`src/rtl/sreg_file_pkg.sv`:
```
// Address map and decode helpers for the special-register file.
// Counter addresses decode as mapped only when SREG_PERF_COUNTERS_EN is defined.
package SregPkg;

    localparam logic [31:0] SREG_ID           = 32'h00;
    localparam logic [31:0] SREG_CYCLE_LO     = 32'h01;
    localparam logic [31:0] SREG_CYCLE_HI     = 32'h02;
    localparam logic [31:0] SREG_INSTRET_LO   = 32'h03;
    localparam logic [31:0] SREG_INSTRET_HI   = 32'h04;
    localparam logic [31:0] SREG_SCRATCH_BASE = 32'h08;
    localparam int          SREG_SCRATCH_NUM  = 8;

    function automatic logic sreg_is_scratch(input logic [31:0] addr);
        return (addr >= SREG_SCRATCH_BASE) &&
               (addr < SREG_SCRATCH_BASE + 32'(SREG_SCRATCH_NUM));
    endfunction

    function automatic logic sreg_is_counter(input logic [31:0] addr);
`ifdef SREG_PERF_COUNTERS_EN
        return (addr >= SREG_CYCLE_LO) && (addr <= SREG_INSTRET_HI);
`else
        return (addr == 32'hFFFF_FFFF) && 1'b0;
`endif
    endfunction

    function automatic logic sreg_is_mapped(input logic [31:0] addr);
        return (addr == SREG_ID) || sreg_is_scratch(addr) || sreg_is_counter(addr);
    endfunction

endpackage

```
`src/rtl/sreg_file_perf_counter64.sv`:
```
// Double-width free-running counter with per-half load and a high-half
// shadow captured on a low-half read, giving tear-free hi/lo access.
module perf_counter64 #(
    parameter int W = 32
) (
    input  logic         clk,
    input  logic         rst,
    input  logic         inc,
    input  logic         ld_lo,
    input  logic         ld_hi,
    input  logic [W-1:0] ld_val,
    input  logic         snap,
    output logic [W-1:0] lo,
    output logic [W-1:0] hi_shadow,
    output logic [W-1:0] hi_live
);

    logic [2*W-1:0] cnt_q;
    logic [W-1:0]   shadow_q;

    // A load of either half suppresses the increment for that cycle.
    always_ff @(posedge clk) begin
        if (rst) begin
            cnt_q    <= '0;
            shadow_q <= '0;
        end else begin
            if (ld_lo) cnt_q[W-1:0]   <= ld_val;
            if (ld_hi) cnt_q[2*W-1:W] <= ld_val;
            if (!ld_lo && !ld_hi && inc) cnt_q <= cnt_q + {{(2*W-1){1'b0}}, 1'b1};
            if (snap) shadow_q <= cnt_q[2*W-1:W];
        end
    end

    assign lo        = cnt_q[W-1:0];
    assign hi_live   = cnt_q[2*W-1:W];
    assign hi_shadow = shadow_q;

endmodule

```
`src/rtl/sreg_file.sv`:
```
// Special-register file: core ID, scratch registers and (with
// SREG_PERF_COUNTERS_EN) CYCLE/INSTRET counters, with a one-cycle registered read.
module sreg_file
    import SregPkg::*;
#(
    parameter int          REG_WIDTH       = 32,
    parameter int          SREG_ADDR_WIDTH = 8,
    parameter int unsigned CORE_ID         = 0
) (
    input  logic                       clk,
    input  logic                       rst,
    input  logic                       rd_req,
    input  logic [SREG_ADDR_WIDTH-1:0] rd_addr,
    output logic                       rd_valid,
    output logic [REG_WIDTH-1:0]       rd_val,
    input  logic                       wr_en,
    input  logic [SREG_ADDR_WIDTH-1:0] wr_addr,
    input  logic [REG_WIDTH-1:0]       wr_val,
    input  logic                       retire
);

    localparam int SCR_IW = $clog2(SREG_SCRATCH_NUM);

    logic [31:0]          rd_a;
    logic [31:0]          wr_a;
    logic [REG_WIDTH-1:0] scratch_q [SREG_SCRATCH_NUM];
    logic [REG_WIDTH-1:0] rd_data;

    assign rd_a = 32'(rd_addr);
    assign wr_a = 32'(wr_addr);

    always_ff @(posedge clk) begin
        if (rst) begin
            for (int i = 0; i < SREG_SCRATCH_NUM; i++) scratch_q[i] <= '0;
        end else if (wr_en && sreg_is_scratch(wr_a)) begin
            scratch_q[wr_a[SCR_IW-1:0]] <= wr_val;
        end
    end

`ifdef SREG_PERF_COUNTERS_EN
    logic [REG_WIDTH-1:0] cycle_lo, cycle_shadow, cycle_hi_unused;
    logic [REG_WIDTH-1:0] instret_lo, instret_shadow, instret_hi_unused;

    perf_counter64 #(.W(REG_WIDTH)) u_cycle (
        .clk       (clk),
        .rst       (rst),
        .inc       (1'b1),
        .ld_lo     (wr_en && (wr_a == SREG_CYCLE_LO)),
        .ld_hi     (wr_en && (wr_a == SREG_CYCLE_HI)),
        .ld_val    (wr_val),
        .snap      (rd_req && (rd_a == SREG_CYCLE_LO)),
        .lo        (cycle_lo),
        .hi_shadow (cycle_shadow),
        .hi_live   (cycle_hi_unused)
    );

    perf_counter64 #(.W(REG_WIDTH)) u_instret (
        .clk       (clk),
        .rst       (rst),
        .inc       (retire),
        .ld_lo     (wr_en && (wr_a == SREG_INSTRET_LO)),
        .ld_hi     (wr_en && (wr_a == SREG_INSTRET_HI)),
        .ld_val    (wr_val),
        .snap      (rd_req && (rd_a == SREG_INSTRET_LO)),
        .lo        (instret_lo),
        .hi_shadow (instret_shadow),
        .hi_live   (instret_hi_unused)
    );
`else
    logic unused_retire;
    assign unused_retire = retire;
`endif

    always_comb begin
        rd_data = '0;
        if (rd_a == SREG_ID) begin
            rd_data = REG_WIDTH'(CORE_ID);
        end else if (sreg_is_scratch(rd_a)) begin
            rd_data = scratch_q[rd_a[SCR_IW-1:0]];
        end
`ifdef SREG_PERF_COUNTERS_EN
        else if (rd_a == SREG_CYCLE_LO)   rd_data = cycle_lo;
        else if (rd_a == SREG_CYCLE_HI)   rd_data = cycle_shadow;
        else if (rd_a == SREG_INSTRET_LO) rd_data = instret_lo;
        else if (rd_a == SREG_INSTRET_HI) rd_data = instret_shadow;
`endif
    end

    // Read protocol: no backpressure. rd_req in cycle N yields rd_valid/rd_val
    // in N+1; unmapped reads return valid=0 with data 0; idle cycles hold rd_val.
    always_ff @(posedge clk) begin
        if (rst) begin
            rd_valid <= 1'b0;
            rd_val   <= '0;
        end else if (rd_req) begin
            rd_valid <= sreg_is_mapped(rd_a);
            rd_val   <= rd_data;
        end else begin
            rd_valid <= 1'b0;
        end
    end

endmodule

```
`config.mk`:
```
export PLATFORM = ihp-sg13g2
export DESIGN_NAME = sreg_file
export DESIGN_NICKNAME = d
export VERILOG_FILES = /design/src/rtl/sreg_file_pkg.sv /design/src/rtl/sreg_file_perf_counter64.sv /design/src/rtl/sreg_file.sv
export SDC_FILE = /design/constraint.sdc
export NUM_CORES = 1
export LEC_CHECK = 0
export ABC_AREA = 1
export BUFFER_PORTS_ARGS = -buffer_cell sg13g2_buf_2
export CORE_AREA = 17 17 285 288
export DETAILED_ROUTE_END_ITERATION = 12
export DIE_AREA = 0 0 302 305
export PLACE_DENSITY = 0.63
export SETUP_SLACK_MARGIN = 0.15
export SYNTH_ARGS = -nofsm -noshare
export SYNTH_HDL_FRONTEND = slang
export SYNTH_SLANG_ARGS = --single-unit
```
`constraint.sdc`:
```
create_clock -name clk -period 1 [get_ports clk]
set_clock_uncertainty 0.05 [all_clocks]
set_input_delay 0.1 -clock clk [delete_from_list [all_inputs] [get_ports clk]]
set_output_delay 0.1 -clock clk [all_outputs]
set_load 0.02 [all_outputs]
```
==> results of run 1 <==
-- stage by stage --
stage	total power, mW	setup TNS, ns	hold WS (ns)
after detailed placement	17.1	-65.66	0.231
after floorplan	16.6	0	0.149
after global routing	27.9	0	0.151
final	27.2	0	0.167
after global placement	17.1	-60.25	0.229
after CTS	27.3	0	0.0302
-- logic make-up (layout without fill, tap and decap cells) --
group	after synthesis	after routing
buf+inv	346	664
other cells	1	289
compound gates	65	65
flops	289	289
simple gates	1300	1300
-- worst min-delay path: cells and delay by family --
kind                   cells  cell delay, ns
buffers and inverters      3            0.33
AOI/OAI and AO/OA          1            0.06
-- metal layers --
layer | track usage | wire length [um] | vias to the layer above
Metal1 | - | - | 7423
Metal2 | 0.206 | 34000 | 6069
Metal3 | 0.139 | 26400 | 205
Metal4 | 0.00150 | 1170 | 2
Metal5 | 0 | 36 | -
-- placed cells by master (no fill, tap or decap), types with 16 or more instances in the layout --
| master | n |
|---|---|
| buf_8 | 85 |
| buf_1 | 109 |
| nand2_2 | 75 |
| nand2_1 | 470 |
| inv_1 | 160 |
| buf_2 | 141 |
| tiehi | 289 |
| dfrbpq_2 | 16 |
| dlygate4sd3_1 | 36 |
| a21oi_1 | 57 |
| buf_4 | 38 |
| nand2b_1 | 257 |
| nand3_1 | 424 |
| dfrbpq_1 | 273 |
| nor2_1 | 33 |
| nor2b_1 | 34 |
| buf_16 | 83 |
-- power groups by stage --
stage	clock network (mW)	logic (mW)	registers [mW]
3_3_place_gp	0	1.27	15.8
5_1_grt	10.6	1.62	15.7
3_5_place_dp	0	1.29	15.8
6_report	10.1	1.46	15.7
2_1_floorplan	0	0.764	15.8
4_1_cts	10.2	1.39	15.7
-- registers in the layout (all words and copies together), names as in the netlist --
register,count
rd_valid,1
rd_val,32
scratch_q,256
-- layout make-up --
type                            instances  area [sq um]  share of cell area
Sequential cell                       289         14200               0.374
Timing Repair Buffer                  442          6910               0.182
Clock inverter                          1          5.44            0.000143
Inverter                              171          1020              0.0269
Multi-Input combinational cell       1365         11700               0.307
Tie cell                              289          2100              0.0553
Clock buffer                           50          2070              0.0546
-- repair_timing --
action / 4_1_cts / 5_1_grt
pin swaps: 5 / 71
resized for setup: 30 / 203
hold endpoints to repair: 256 / 3
hold buffers: 35 / 1
gates cloned: 0 / 0
endpoints found under the setup margin: 183 / 199
setup buffers: 11 / 26
-- worst max path at each step --
stage,to,start,cells past startpoint
after floorplan,scratch_q[0][31],rst,9
after global placement,scratch_q[1][1],rst,8
after detailed placement,rd_val[25],rd_addr[2],10
after CTS,rd_val[4],scratch_q[6][4],6
after global routing,scratch_q[1][19],rst,11
final,scratch_q[1][12],rst,11
==> impl_metrics.toml, run 1 <==
[worst_setup_path]
path_cells = "buf_16 -> inv_8 -> nand4_1 -> nor2_2 -> buf_8 -> nand3_1 -> buf_2 -> buf_8 -> buf_8 -> nand2b_1 -> nand2_1"
cp_slowest_cell = "buf_2"
critical_path_required_ns = 1.14
critPathCaptureType = "flop"
reg2reg_to = "rd_val[4]"
cpLargestDelayFamily = "buffers and inverters"
crit_path_start_kind = "input pin"
cp_slowest_stage_delay_ns = 0.14
reg2reg_from = "scratch_q[3][4]"
crit_type = "input pin to flop"
worstPathMaxFanout = 8
crit_buf_inv = 6
crit_top_cell = "buf_8"
worst-r2r-setup-slack_ns = 0.12
r2r_cells = 6
worstPathArrival_ns = 1.05

[clock_tree]
htree_levels = 3
cts_tree = "built"
cts_sinks = 289
clkLatencyLatePin_ns = 0.32
clk_pin_slew_worst_paths_ns = 0.03
cts_root_buffer = "buf_8"
numCtsBuffers = 46
cts_buffer_depth = 3

[synthesis]
ys_types = 20
synth-compound-area-share = 0.0208
syn_area_sq_um = 28400
avgSynthCellArea_sq_um = 14.2
ys_ff_latch = 289
yosysSeqAreaShare = 0.498
synthMuxAreaShare = 0
synth-xor-area-share = 0
synth_top_cell_area_share = 0.498
synth_comb_area_leader = "simple AND/OR/NAND/NOR gates"
netlist_top_cells_area = "dfrbpq_1, nand2_1, nand3_1, nand2b_1, inv_1"
synth_flop_cell = "dfrbpq_1"
yosysMostFrequentCell = "nand2_1"
synthTopCellsByCount = "nand2_1, nand3_1, dfrbpq_1"
yosys.area_share.simple = 0.379
synth_warnings = 1
syn_inst = 2001
synth_area_leader_cell = "dfrbpq_1"

[die]
pin_count = 86
core_area_sq_um = 71800
rows = 71
die_y_um = 305
start_util = 0.396
die-area_sq_um = 92100
die_w_um = 302
nWellTaps = 0

[cells_and_area]
nets = 2657
stdcell_count = 2607
drive_gt1_frac = 0.177
fin_area_sq_um = 38000
fillers = 4078
syn_to_final_growth_pct = 33.6
n_antenna_cell = 0
finish.utilization = 0.529

[hold_path]
min-delay-start = "rst"
hold_depth = 4
hold_end = "rd_val[9]"
hold_path.class = "input pin to flop"

[sta]
rsz0062_at_grt = "true"
tightest_slew_ns = 0.217
worst_slack_ns = 0.0841
finalSetupViolCount = 0
max_slew_margin = 0.913
finalCritPeriodShare = 0.916
timing.fmax_mhz = 1090
period_needed_ns = 0.916
hold_viol = 0
final_max_slew_viol_count = 0
drv_fanout = 0

[job]
cap_violations = 0

[global_routing]
grt_pass1_vias = 14200
grt_max_degree = 9
grt_first_pass_wirelength_um = 94800
antenna_found_initial = 0
grt-ovfl-total = 0
grtUsageTotal = 0.0852

[routing]
vias_per_cell = 5.25
first_pass_iters = 4
vias = 13700
drcViolationCount = 0
drtAntennaViolNets = 0
drtIter0Drc = 542
routedWlPerCell_um = 23.6
routed_wl_um = 61500

[power]
power_density_nw_per_um2 = 718
clockPowerShare = 0.371
p_leak_nw = 2370
combPwrFrac = 0.054
ir_worst_vdd_v = 0.0248
sequentialPowerShare = 0.576
p_switching_mw = 4.37
p_int_mw = 22.9
swShare = 0.160

[outcome]
outcome = "completed"

[placement]
place_ws_ns = -0.356
gp_congestion = 0.460
dp_hpwl_um = 45000
placed_area_sq_um = 33200
io_buffers = 84
placed_cells = 2483
No activity file was read; power rests on OpenSTA's default activity.
==> run 2: changes to the inputs <==
- CORE_AREA: 17 17 285 288 -> 17 17 246 249
- DIE_AREA: 0 0 302 305 -> 0 0 263 266
- PLACE_DENSITY: 0.63 -> 0.81
==> run 2 against run 1 <==
The run now ends with negative setup slack unresolved. Die area is 24% lower. Flip-flop and latch count stayed put. Largest power group unchanged. Largest cell class unchanged. Final cell count decreased by 0.50%. Wire length grew 4.1%. Non-clock buffer count down 13. Clock power hardly changed.
==> impl_metrics.toml, run 2 (synthesized netlist as in run 1, its figures left out) <==
[clock_tree]
htree_levels = 3
clk_pin_slew_worst_paths_ns = 0.03
cts_buffer_depth = 3
numCtsBuffers = 46
cts_root_buffer = "buf_8"
cts_tree = "built"
clkLatencyLatePin_ns = 0.31
cts_sinks = 289

[routing]
vias = 14600
first_pass_iters = 5
drtIter0Drc = 1128
drcViolationCount = 0
drtAntennaViolNets = 0
vias_per_cell = 5.61
routed_wl_um = 64100
routedWlPerCell_um = 24.7

[sta]
period_needed_ns = 1.03
hold_viol = 0
finalCritPeriodShare = 1.03
timing.fmax_mhz = 970
final_max_slew_viol_count = 0
worst_slack_ns = -0.0306
finalSetupViolCount = 2
max_slew_margin = 0.876
drv_fanout = 0
rsz0062_at_grt = "true"
tightest_slew_ns = 0.311

[worst_setup_path]
reg2reg_from = "scratch_q[0][13]"
critical_path_required_ns = 1.14
crit_path_start_kind = "input pin"
worstPathMaxFanout = 8
reg2reg_to = "rd_val[13]"
crit_type = "input pin to flop"
worstPathArrival_ns = 1.18
r2r_cells = 6
worst-r2r-setup-slack_ns = 0.09
critPathCaptureType = "flop"

[cells_and_area]
stdcell_count = 2594
mostFrequentLayoutCell = "nand2_1"
nets = 2644
finish.utilization = 0.715
n_antenna_cell = 0
top_register = "scratch_q"
syn_to_final_growth_pct = 30.5
largestRegisters = "scratch_q x256, rd_val x32, rd_valid x1"
fillers = 2252
drive_gt1_frac = 0.169
largest_reg_flops = 256
mostFrequentLayoutCells = "nand2_1, nand3_1, tiehi, dfrbpq_1, nand2b_1"

[power]
p_leak_nw = 1230
power_density_nw_per_um2 = 736
ir_worst_vdd_v = 0.0274
finalPower_mw = 27.3

[outcome]
violations = "negative setup slack"
outcome = "finished, violations left"

[job]
cap_violations = 0

[global_routing]
grt_first_pass_wirelength_um = 94900
grt_max_degree = 9
grt_pass1_vias = 14000
metal2_usage = 0.293
metal3_usage = 0.171
grt-ovfl-total = 0
use_metal4 = 0.00642
antenna_found_initial = 0
grtUsageTotal = 0.114
top_usage_layer = "Metal2"

[hold_path]
hold_path.class = "input pin to flop"
hold_end = "rd_val[12]"
hold_depth = 3
min-delay-start = "rst"

[placement]
dp_hpwl_um = 45900
io_buffers = 84
placed_cells = 2479
place_ws_ns = -0.349
gp_congestion = 0.478

[die]
start_util = 0.548
die_y_um = 266
rows = 60
nWellTaps = 0
die-area_sq_um = 70000
die_w_um = 263
core_area_sq_um = 51800
pin_count = 86
run 2: final cells by class:
class | instances | area [sq um] | area share
sequential | 289 | 14200 | 0.383
multi-input combinational | 1365 | 11700 | 0.315
timing repair buffer | 429 | 6010 | 0.162
tie | 289 | 2100 | 0.0566
clock buffer | 50 | 2070 | 0.0559
inverter | 171 | 1000 | 0.0270
clock inverter | 1 | 5.44 | 0.000147
run 2: worst max-delay path by stage:
stage,endpoint,slack (ns),depth (start not counted),startpoint
floorplan,scratch_q[0][31],0.01,9,rst
global placement,scratch_q[0][14],-0.34,9,rst
detailed placement,scratch_q[0][8],-0.35,9,rst
CTS,rd_val[31],0.11,6,scratch_q[3][31]
global route,scratch_q[7][14],-0.04,12,rst
finish,scratch_q[7][14],-0.03,12,rst
run 2: critical path, stage by stage:
cell and delay, ns:
buf_16 0.06, inv_8 0.02, nand4_1 0.12, nor2_2 0.10, buf_8 0.10, buf_1 0.07
nand3_1 0.14, buf_1 0.13, buf_2 0.10, buf_2 0.10, nand3_1 0.07, nand2_2 0.06
run 2: power by group:
group          internal (mW)  total (mW)  switching, mW
combinational          0.574        1.46          0.889
clock                   6.60        10.1           3.54
sequential              15.7        15.7        0.00582
run 2: routing by layer:
metal	share of wire	routed length [um]
Metal5	0.00011	7
Metal4	0.063	4010
Metal3	0.40	25800
Metal2	0.53	34300
run 2: repair_timing:
action	in CTS	in global routing
hold endpoints to repair	249	0
pin swaps	16	52
hold buffers	33	0
setup buffers	4	27
gates resized for setup	44	134
endpoints found under the setup margin	254	238
run 2: per-stage QoR:
| stage | instance area, sq um | setup TNS (ns) | hold WS (ns) |
|---|---|---|---|
| 2_1_floorplan | 31000 | 0 | 0.149 |
| 3_3_place_gp | 33000 | -62.09 | 0.227 |
| 3_5_place_dp | 33000 | -66.39 | 0.233 |
| 4_1_cts | 35900 | 0 | 0.0483 |
| 5_1_grt | 37100 | -0.0739 | 0.0197 |
| 6_report | 37100 | -0.0307 | 0.0269 |
==> run 3: changes to the inputs <==
- PLACE_DENSITY: 0.81 -> 0.77
==> run 3 against run 2 <==
The flow finishes with violations (negative hold slack). Wire length down 0.42%. Power fell by 0.15%. Register-to-register slack improved by 0.03 ns. Maximum frequency grew 10%. Utilization is 1.7 points higher. Final cell count is 0.58% higher. Largest cell class unchanged. Highest routed layer unchanged.
==> impl_metrics.toml, run 3 (synthesized netlist as in run 1, its figures left out) <==
[sta]
finalCritPeriodShare = 0.936
hold_viol = 1
timing.fmax_mhz = 1070
holdWs_ns = -0.0459
finalSetupViolCount = 0
max_slew_margin = 0.912
rsz0062_at_grt = "true"
setup_tns_ns = 0
period_needed_ns = 0.936
final_max_slew_viol_count = 0
worst_slack_ns = 0.0641
drv_fanout = 0
tightest_slew_ns = 0.220

[die]
start_util = 0.548
rows = 60
die-area_sq_um = 70000
pin_count = 86
nWellTaps = 0
die_w_um = 263
die_y_um = 266
core_area_sq_um = 51800

[worst_setup_path]
crit_path_start_kind = "input pin"
worstPathMaxFanout = 8
crit_type = "input pin to flop"
critical_path_required_ns = 1.13
r2r_cells = 6
worstPathArrival_ns = 1.07
critPathCaptureType = "flop"

[routing]
drtAntennaViolNets = 0
routed_wl_um = 63800
vias = 14600
routedWlPerCell_um = 24.4
vias_per_cell = 5.61
first_pass_iters = 5
drcViolationCount = 0
drtIter0Drc = 995

[outcome]
outcome = "finished, violations left"
violations = "negative hold slack"

[placement]
gp_congestion = 0.464
dp_hpwl_um = 44500
placed_area_sq_um = 33200
placed_cells = 2487
io_buffers = 84
place_ws_ns = -0.383

[global_routing]
grt_pass1_vias = 14300
grtUsageTotal = 0.113
grt_max_degree = 9
grt-ovfl-total = 0
antenna_found_initial = 0
grt_first_pass_wirelength_um = 94700

[cells_and_area]
mostFrequentLayoutCells = "nand2_1, nand3_1, tiehi, dfrbpq_1, nand2b_1"
syn_to_final_growth_pct = 33.7
finish.utilization = 0.733
nets = 2659
drive_gt1_frac = 0.185
mostFrequentLayoutCell = "nand2_1"
fin_area_sq_um = 38000
register_area_sq_um = 14200
largestRegisters = "scratch_q x256, rd_val x32, rd_valid x1"
largest_reg_flops = 256
fillers = 2239
n_antenna_cell = 0
multi_input_area_sq_um = 11700
top_register = "scratch_q"
stdcell_count = 2609

[power]
ir_worst_vdd_v = 0.0262
p_leak_nw = 1180
power_density_nw_per_um2 = 718
finalPower_mw = 27.3

[clock_tree]
cts_buffer_depth = 3
cts_tree = "built"
htree_levels = 3
holdBufCountCts = 33
clkLatencyLatePin_ns = 0.31
cts_root_buffer = "buf_8"
numCtsBuffers = 46
clk_pin_slew_worst_paths_ns = 0.03
cts_sinks = 289

[job]
cap_violations = 0

[hold_path]
hold_path.class = "input pin to flop"
hold_depth = 3
run 3: changes by cell type in the layout (fill, tap and decap cells not counted), sizes merged:
cell / before / now
buf: 446 / 461
run 3: path summary, 6_finish.rpt:
| path | startpoint | to | slack [ns] |
|---|---|---|---|
| worst max-delay path | rst | scratch_q[3][16] | 0.06 |
| worst min-delay path | wr_val[20] | scratch_q[0][20] | -0.05 |
| worst max register to register | scratch_q[0][31] | rd_val[31] | 0.12 |
| worst min register to register | scratch_q[4][23] | scratch_q[4][23] | 0.24 |
run 3: critical path: stages:
cell      delay (ns)
buf_16          0.06
inv_8           0.02
nand4_1         0.12
nor2_2          0.10
buf_8           0.10
nand3_1         0.12
buf_8           0.13
buf_16          0.08
buf_8           0.08
nand2b_1        0.11
nand2_1         0.05
run 3: final cells by class:
class,count,share of cell area
flip-flops and latches,289,0.374
multi-input cells,1365,0.308
clock inverters,1,0.000143
inverters,171,0.0268
clock buffers,50,0.0546
repair buffers,444,0.181
tie cells,289,0.0552
run 3: metal layers:
layer	wire [um]	global-route usage
Metal2	34800	0.296
Metal3	25500	0.167
Metal4	3510	0.00380
Metal5	32	0
run 3: power breakdown:
group / internal, mW / switching (mW)
logic: 0.595 / 0.889
registers: 15.7 / 0.00595
clock network: 6.60 / 3.47
run 3: timing repair:
item                                    CTS  global route
setup buffers                             7            31
endpoints found under the setup margin  249           221
gates resized for setup                  43           202
endpoints found under the hold margin   251             1
pin swaps                                 4            78
